**src/rtl/cnt_up_down_pkg.sv**
```systemverilog
// Shared constants and types for the up/down counter.
// Holds the default width and the direction encoding of the 'up' input.
package cnt_up_down_pkg;

  localparam int DEFAULT_WIDTH = 4;

  typedef enum logic {
    DIR_DOWN = 1'b0,
    DIR_UP   = 1'b1
  } dir_e;

endpackage

```
**src/rtl/cnt_up_down.sv**
```systemverilog
// Modulo-2^WIDTH up/down counter with registered boundary flags and a
// one-cycle wrap pulse; advances on every non-reset rising edge of sys_clk.
module cnt_up_down
  import cnt_up_down_pkg::*;
#(
  parameter int WIDTH = DEFAULT_WIDTH
) (
  input  logic             sys_clk,
  input  logic             sys_rst,
  input  logic             up,
  output logic [WIDTH-1:0] cnt,
  output logic             at_max,
  output logic             at_min,
  output logic             wrap
);

  localparam logic [WIDTH-1:0] MAX_VAL = '1;
  localparam logic [WIDTH:0]   ONE_EXT = {{WIDTH{1'b0}}, 1'b1};

  logic [WIDTH:0]   step_result;
  logic [WIDTH-1:0] cnt_next;
  logic             carry_next;
  logic             at_max_next;
  logic             at_min_next;

  // One extra bit catches the carry (up) or borrow (down); that bit is the wrap event.
  always_comb begin
    step_result = '0;
    if (dir_e'(up) == DIR_UP) begin
      step_result = {1'b0, cnt} + ONE_EXT;
    end else begin
      step_result = {1'b0, cnt} - ONE_EXT;
    end
    cnt_next    = step_result[WIDTH-1:0];
    carry_next  = step_result[WIDTH];
    at_max_next = (cnt_next == MAX_VAL);
    at_min_next = (cnt_next == '0);
  end

  always_ff @(posedge sys_clk) begin
    if (sys_rst) begin
      cnt    <= '0;
      at_max <= 1'b0;
      at_min <= 1'b1;
      wrap   <= 1'b0;
    end else begin
      cnt    <= cnt_next;
      at_max <= at_max_next;
      at_min <= at_min_next;
      wrap   <= carry_next;
    end
  end

endmodule

```
**config.mk**
```make
export PLATFORM = ihp-sg13g2
export DESIGN_NAME = cnt_up_down
export DESIGN_NICKNAME = d
export VERILOG_FILES = /design/src/rtl/cnt_up_down_pkg.sv /design/src/rtl/cnt_up_down.sv
export SDC_FILE = /design/constraint.sdc
export NUM_CORES = 1
export LEC_CHECK = 0
export BUFFER_PORTS_ARGS = -buffer_cell sg13g2_buf_2
export CAP_MARGIN = 40
export CORE_AREA = 18 18 81 84
export DETAILED_ROUTE_END_ITERATION = 12
export DIE_AREA = 0 0 99 102
export PLACE_DENSITY = 0.32
export SKIP_CTS_REPAIR_TIMING = 1
export SYNTH_ARGS = -nofsm -noshare
export SYNTH_HDL_FRONTEND = slang
export SYNTH_SLANG_ARGS = --single-unit
```
**constraint.sdc**
```tcl
create_clock -name sys_clk -period 0.8 [get_ports sys_clk]
set_input_delay 0.2 -clock sys_clk [delete_from_list [all_inputs] [get_ports sys_clk]]
set_output_delay 0.2 -clock sys_clk [all_outputs]
set_load 0.01 [all_outputs]
```
Yosys cells after proc, flatten, opt, wreduce, memory -nomap -nowiden. Index checks and enable logic that the tools add are counted.

Register bits: 7. Input bits: 3. Output and inout port bits: 7. Word-level logic and storage cells: 9.

Add/subtract/negate cells: 2. Eq/ne operators: 1. Mux-type cells: 1. Reductions and logical operators: 1.

Operator list (number): adder 4 x 1 -> 5 bit, second input constant (1); 2-to-1 mux 5 bit (1); subtractor 4 x 1 -> 5 bit, second input constant (1); == test 4 bit, second input constant (1); zero test 4 bit (1).

Longest topological paths before layout. Gate-level depths: netlist of run 1.

Word-level depth: 3. Mapped depth: 3. Gate-level depth less buffers: 3.

Worst setup path before layout of run 1. No wires, ideal clock.

Kind: register to register. Start: register cnt[1]. End: register cnt[3]. Setup time: 0.118 ns. Arrival time: 0.631 ns. Data required time: 0.682 ns. Path slack: 0.051 ns. Stages on the path, launching flop included: 4. Buffers on the path: 0. Clock period less this slack: 0.749 ns. Path through: dfrbpq_1 -> and3_2 -> a21oi_2 -> mux2_1.

Word-level cells in the longest chain between the ends: 2. Elaborated cells between the ends (all ways): 3. Those cells by class: 2 x add/sub; 1 x mux.

RTL lines: start: declaration (line cnt_up_down.sv:11) `output logic [WIDTH-1:0] cnt,`; start signal: assignment (line cnt_up_down.sv:47) `cnt <= cnt_next;`; subtractor 4 x 1 -> 5 bit / adder 4 x 1 -> 5 bit (equally long branches) (line cnt_up_down.sv:32, cnt_up_down.sv:30); 2-to-1 mux 5 bit * (line cnt_up_down.sv:29) `if (dir_e'(up) == DIR_UP) begin`.

Mark *: on every way between the ends. The rest lies on a longest branch, timed or not. A chain may end at the register's enable or synchronous reset.

Worst setup path in the final report of run 1.
Start: register cnt[2]. End: output port cnt[2].

No word-level cell between the ends.

==> impl_metrics.csv, run 1 <==
group,metric,value,unit
detailed_routing,metal4_length,0,microns
synth,yosys-top-cells-area,"dfrbpq_1, nor4_2, xnor2_1",
power,p_leak,201,nW
sta,setup_violations,0,
synth,yosysSeqAreaShare,55.8,%
placed_design,port_buffers,9,
sta,max_freq,1370,MHz
setup_path,cp-start-kind,"flop",
clock_network,path_clk_slew,0.06,ns
detailed_routing,drc,0,
setup_path,crit_slowest_cell,"dfrbpq_2",
setup_path,critPathMaxStageDelay,0.21,ns
die,start_util,15.3,%
power,p_per_area,1030,nW/um^2
clock_network,clk_latency,0.16,ns
sta,whs,0.209,ns
placed_design,place_congestion,0.462,
detailed_routing,wire_per_inst,19.4,microns
setup_path,cp-end-kind,"output pin",
power,ir_drop,0.00299,V
run_status,status,"completed",
detailed_routing,drtIter0Drc,13,
cells_and_area,finalInstanceArea,809,sq um
setup_path,cp_data_required_time,0.60,ns
grt,gr-total-overflow,0,
placed_design,dpl.hpwl,858,microns
setup_path,worstPathCellList,"buf_2, buf_2",
sta,finalCriticalPeriod,0.731,ns
detailed_routing,vias_per_cell,4.78,
grt,grt_max_degree,8,
clock_network,numCtsBuffers,3,
sta,drv_fanout,0,
cells_and_area,n_antenna_cell,0,
cells_and_area,layout_commonest_cell,"buf_2",
sta,fin_worst_skew,0.0107,ns
grt,grt_antenna_before_repair,0,
synth,ys_warn_count,1,
die,core,4010,sq um
synth,synth_top_cell_area_share,55.8,%
job,drv_cap,0,
sta,relSlewSlack,94.8,%
clock_network,cts_buffer_depth,2,
die,tap-cell-count,0,
clock_network,cts_sinks,7,
detailed_routing,postRouteAntennaNets,0,
synth,synth.avg_cell_area,19.2,sq um
clock_network,htree_levels,1,
setup_path,criticalPathCategory,"flop to output pin",
setup_path,arrival,0.53,ns
cells_and_area,area_growth,31.6,%
die,num_rows,17,
grt,grt.total_usage,1.81,%
cells_and_area,fin_nets,59,
sta,maxSlewViolCount,0,
cells_and_area,drive_above_1_share,36.4,%
grt,grt_pass1_wl,1870,microns
sta,rsz0062_at_grt,"false",
detailed_routing,num_vias,263,
synth,ys_seq_elements,7,
grt,grt_pass1_vias,304,
placed_design,dpl_cell_area,771,sq um
synth,netlist_area,615,sq um
detailed_routing,metal3_length,607,microns
sta,worst_pin_slew,0.129,ns
detailed_routing,routed_wl,1070,microns
synth,synth_top_area_cell,"dfrbpq_1",
detailed_routing,firstDrtPassIters,2,
die,fp.dieArea,10100,sq um
setup_path,crit_family,"flip-flops",
clock_network,cts_tree,"done",
synth,synth_cell_types,16,
cells_and_area,mostFrequentLayoutCells,"buf_2, tiehi, dfrbpq_1",
clock_network,clockRootBuffer,"buf_2",
sta,report.final.hold_viol_count,0,
setup_path,path_max_fanout,4,
hold_path,min_path_type,"primary input to flop",
sta,fin_crit_sh,91.4,%
die,die_y,102,microns
synth,synth_cells,32,
die,ioPinCount,10,
die,die_x,99,microns
setup_path,cp_num_buf_inv,2,
setup_path,path_common_cell,"buf_2",
detailed_routing,drt-metal2-wl,461,microns
-- through the flow --
stage	TNS, ns	util [%]	std cells	setup WS [ns]	total power, mW
after floorplan	0	-	38	0.0508	0.614
after global placement	0	19.2	51	0.00901	0.673
after detailed placement	0	19.2	51	0.0169	0.671
after CTS	-0.0400	20.0	55	-0.0333	0.841
after global routing	0	20.2	55	0.00589	0.890
final	0	20.2	55	0.0685	0.833
-- routing by layer --
layer | global-route usage [%] | vias up | part of all wire (%)
Metal1 | - | 155 | -
Metal2 | 3.15 | 108 | 43
Metal3 | 3.98 | 0 | 57
Metal4 | 0 | 0 | 0
Metal5 | 0 | - | 0
-- state kept, by name, indices dropped and copies added, names as in the netlist --
signal,cells
at_max,1
at_min,1
cnt,4
wrap,1
-- cell families after synthesis --
logic type	share of synthesized area, %
other cells	1.18
buf+inv	1.77
compound gates	10.3
flops	55.8
simple gates	23.3
mux	2.95
xor+xnor	4.72
-- Yosys cell counts, drive strengths merged --
| cell type | number |
|---|---|
| and3 | 1 |
| mux2 | 1 |
| o21ai | 1 |
| a21o | 1 |
| xnor2 | 2 |
| nand2 | 1 |
| dfrbpq | 7 |
| inv | 2 |
| nand3 | 3 |
| or3 | 1 |
| nor2 | 3 |
| nor2b | 2 |
| tiehi | 1 |
| a21oi | 4 |
| nor4 | 2 |
-- worst reg2reg max path: cells and delay by family (launching register included) --
family             cells  stage delay [ns]
DFF                    1             0.24
muxes                  1             0.13
AOI/OAI and AO/OA      1             0.07
and+or+nand+nor        1             0.17
-- area by class of cell --
type | instances | area (sq um)
flip-flops and latches | 7 | 347
fillers | 299 | 3200
clock buffers | 3 | 27.2
repair buffers | 13 | 114
tie cells | 7 | 50.8
multi-input cells | 22 | 254
clock inverters | 1 | 5.44
inverters | 2 | 10.9
-- path summary, 6_finish.rpt --
| path | startpoint | to | slack [ns] | cells after the start |
|---|---|---|---|---|
| max reg2reg | cnt[1] | cnt[3] | 0.07 | 3 |
| min | sys_rst | cnt[2] | 0.21 | 2 |
| max | cnt[2] | cnt[2] | 0.07 | 2 |
| min reg2reg | cnt[3] | wrap | 0.38 | 2 |
-- power by group --
part	switching, mW	internal, mW	total, mW
combinational	0.0578	0.0650	0.123
sequential	0.0251	0.519	0.544
clock	0.0886	0.0780	0.167
total	0.172	0.662	0.833
(Power assumes the default switching activity.)
==> run 2: changes to the inputs <==
PLACE_DENSITY = not set   (was 0.32)
SETUP_SLACK_MARGIN = 0.05   (was not set)
==> run 2 against run 1 <==
  * First-iteration DRC count grew 62%
  * Largest cell class unchanged
  * Non-clock buffer count grew 2
  * Fmax shrank 1.8%
  * Critical path depth is the same
  * Sequential power grew 0.9%
  * Clock power shrank 4%
  * Sequential share of layout area shrank 3.2 points
  * Critical path type unchanged
  * Global-route usage shrank 0.19 points
  * Sequential cell count is the same
  * Utilization grew 1.9 points
  * Cell count grew 3.6%
==> impl_metrics.csv, run 2 (synthesis gave the netlist of run 1 again) <==
group,metric,value,unit
power,p_switching,179,uW
power,p_per_area,988,nW/um^2
sta,fin_worst_skew,0.00982,ns
die,ioPinCount,10,
run_status,status,"completed",
setup_path,cp-end-kind,"output pin",
detailed_routing,postRouteAntennaNets,0,
detailed_routing,routed_wl,1220,microns
sta,max_freq,1340,MHz
cells_and_area,fin_util,22.0,%
grt,grt_pass1_vias,258,
setup_path,cp_data_required_time,0.60,ns
detailed_routing,firstDrtPassIters,2,
power,switching_share,20.6,%
cells_and_area,regMostFlops,"cnt",
job,drv_cap,0,
setup_path,r2r_end,"at_min",
setup_path,startpoint,"cnt[0]",
clock_network,cts_tree,"done",
setup_path,arrival,0.55,ns
setup_path,r2r-start,"cnt[2]",
setup_path,ff2ff_path_depth,3,
cells_and_area,n_antenna_cell,0,
power,ir_drop,0.00239,V
hold_path,hold_path_depth,2,
cells_and_area,drive_above_1_share,43.9,%
detailed_routing,drc,0,
cells_and_area,mostFrequentLayoutCells,"buf_2, tiehi, dfrbpq_2",
sta,maxSlewViolCount,0,
setup_path,criticalPathCategory,"flop to output pin",
die,die_y,102,microns
cells_and_area,area_growth,43.7,%
die,core,4010,sq um
grt,grt_pass1_wl,1630,microns
setup_path,r2r_setup_slack,0.07,ns
sta,report.final.hold_viol_count,0,
die,die_x,99,microns
power,internal-power,694,uW
setup_path,cp-start-kind,"flop",
clock_network,cts_buffer_depth,2,
power,p_comb_share,18.7,%
detailed_routing,drtIter0Drc,21,
clock_network,path_clk_slew,0.05,ns
hold_path,holdCritStartpoint,"sys_rst",
detailed_routing,num_vias,272,
die,start_util,15.3,%
sta,finalCriticalPeriod,0.745,ns
sta,worst_pin_slew,0.175,ns
grt,grt_max_degree,8,
clock_network,htree_levels,1,
power,p_leak,199,nW
placed_design,place_congestion,0.464,
hold_path,min_path_type,"primary input to flop",
clock_network,clk_latency,0.16,ns
power,seq_power_share,62.9,%
cells_and_area,fin_nets,61,
sta,whs,0.208,ns
setup_path,path_max_fanout,6,
hold_path,whs_endpoint,"cnt[2]",
grt,grt_antenna_before_repair,0,
clock_network,clockRootBuffer,"buf_2",
detailed_routing,wire_per_inst,21.4,microns
grt,grt.total_usage,1.63,%
placed_design,port_buffers,9,
sta,setup_violations,0,
clock_network,numCtsBuffers,3,
power,clkPwrFrac,18.5,%
die,num_rows,17,
sta,relSlewSlack,93.0,%
cells_and_area,fillers,291,
grt,gr-total-overflow,0,
die,tap-cell-count,0,
clock_network,cts_sinks,7,
cells_and_area,layout_commonest_cell,"buf_2",
detailed_routing,vias_per_cell,4.77,
sta,fin_crit_sh,93.1,%
sta,drv_fanout,0,
placed_design,dpl.hpwl,790,microns
sta,rsz0062_at_grt,"true",
cells_and_area,largest_reg_flops,4,
die,fp.dieArea,10100,sq um
## run 2: changes by cell type in the layout (fill, tap and decap cells not counted)
cell and change:
dfrbpq_1 -2, buf_2 -2, a21oi_2 +2, dfrbpq_2 +2, a21oi_1 -2, buf_8 +3, buf_1 +1
## run 2: power by group through the flow
stage | clock network, mW | registers [mW] | logic (mW)
floorplan | 0 | 0.555 | 0.0593
global placement | 0 | 0.546 | 0.117
detailed placement | 0 | 0.546 | 0.119
CTS | 0.168 | 0.540 | 0.121
global route | 0.184 | 0.554 | 0.181
finish | 0.161 | 0.549 | 0.163
## run 2: final cells by class
cell class / count / area [sq um] / area share (%)
Clock buffer: 3 / 27.2 / 3.08
Clock inverter: 1 / 5.44 / 0.616
Inverter: 2 / 10.9 / 1.23
Multi-Input combinational cell: 22 / 265 / 30.0
Sequential cell: 7 / 350 / 39.6
Tie cell: 7 / 50.8 / 5.75
Timing Repair Buffer: 15 / 174 / 19.7
## run 2: worst max path at each step
stage / to / slack, ns / depth (start not counted)
2_1_floorplan: cnt[3] / 0.05 / 3
3_3_place_gp: at_min / 0.03 / 4
3_5_place_dp: cnt[3] / 0.02 / 4
4_1_cts: cnt[0] / -0.08 / 2
5_1_grt: at_min / -0.005 / 3
6_report: cnt[0] / 0.05 / 2
## run 2: worst max-delay path, stage by stage (launching register included)
cell and delay (ns):
dfrbpq_2 0.22, buf_8 0.09, buf_2 0.08
## run 2: through the flow
| step | power, mW | setup TNS, ns | setup slack, ns | instance area (sq um) | cells |
|---|---|---|---|---|---|
| finish | 0.873 | 0 | 0.0549 | 884 | 57 |
| global route | 0.919 | -0.00529 | -0.00529 | 884 | 57 |
| CTS | 0.830 | -0.0858 | -0.0827 | 787 | 53 |
| detailed placement | 0.665 | 0 | 0.0150 | 755 | 49 |
| global placement | 0.663 | 0 | 0.0272 | 755 | 49 |
| floorplan | 0.614 | 0 | 0.0508 | 659 | 38 |
## run 2: routing by layer
| layer | GRT usage (%) | vias up | wire [microns] |
|---|---|---|---|
| Metal1 | - | 160 | - |
| Metal4 | 0 | 0 | 0 |
| Metal2 | 3.10 | 112 | 650 |
| Metal3 | 3.34 | 0 | 570 |
| Metal5 | 0 | - | 0 |
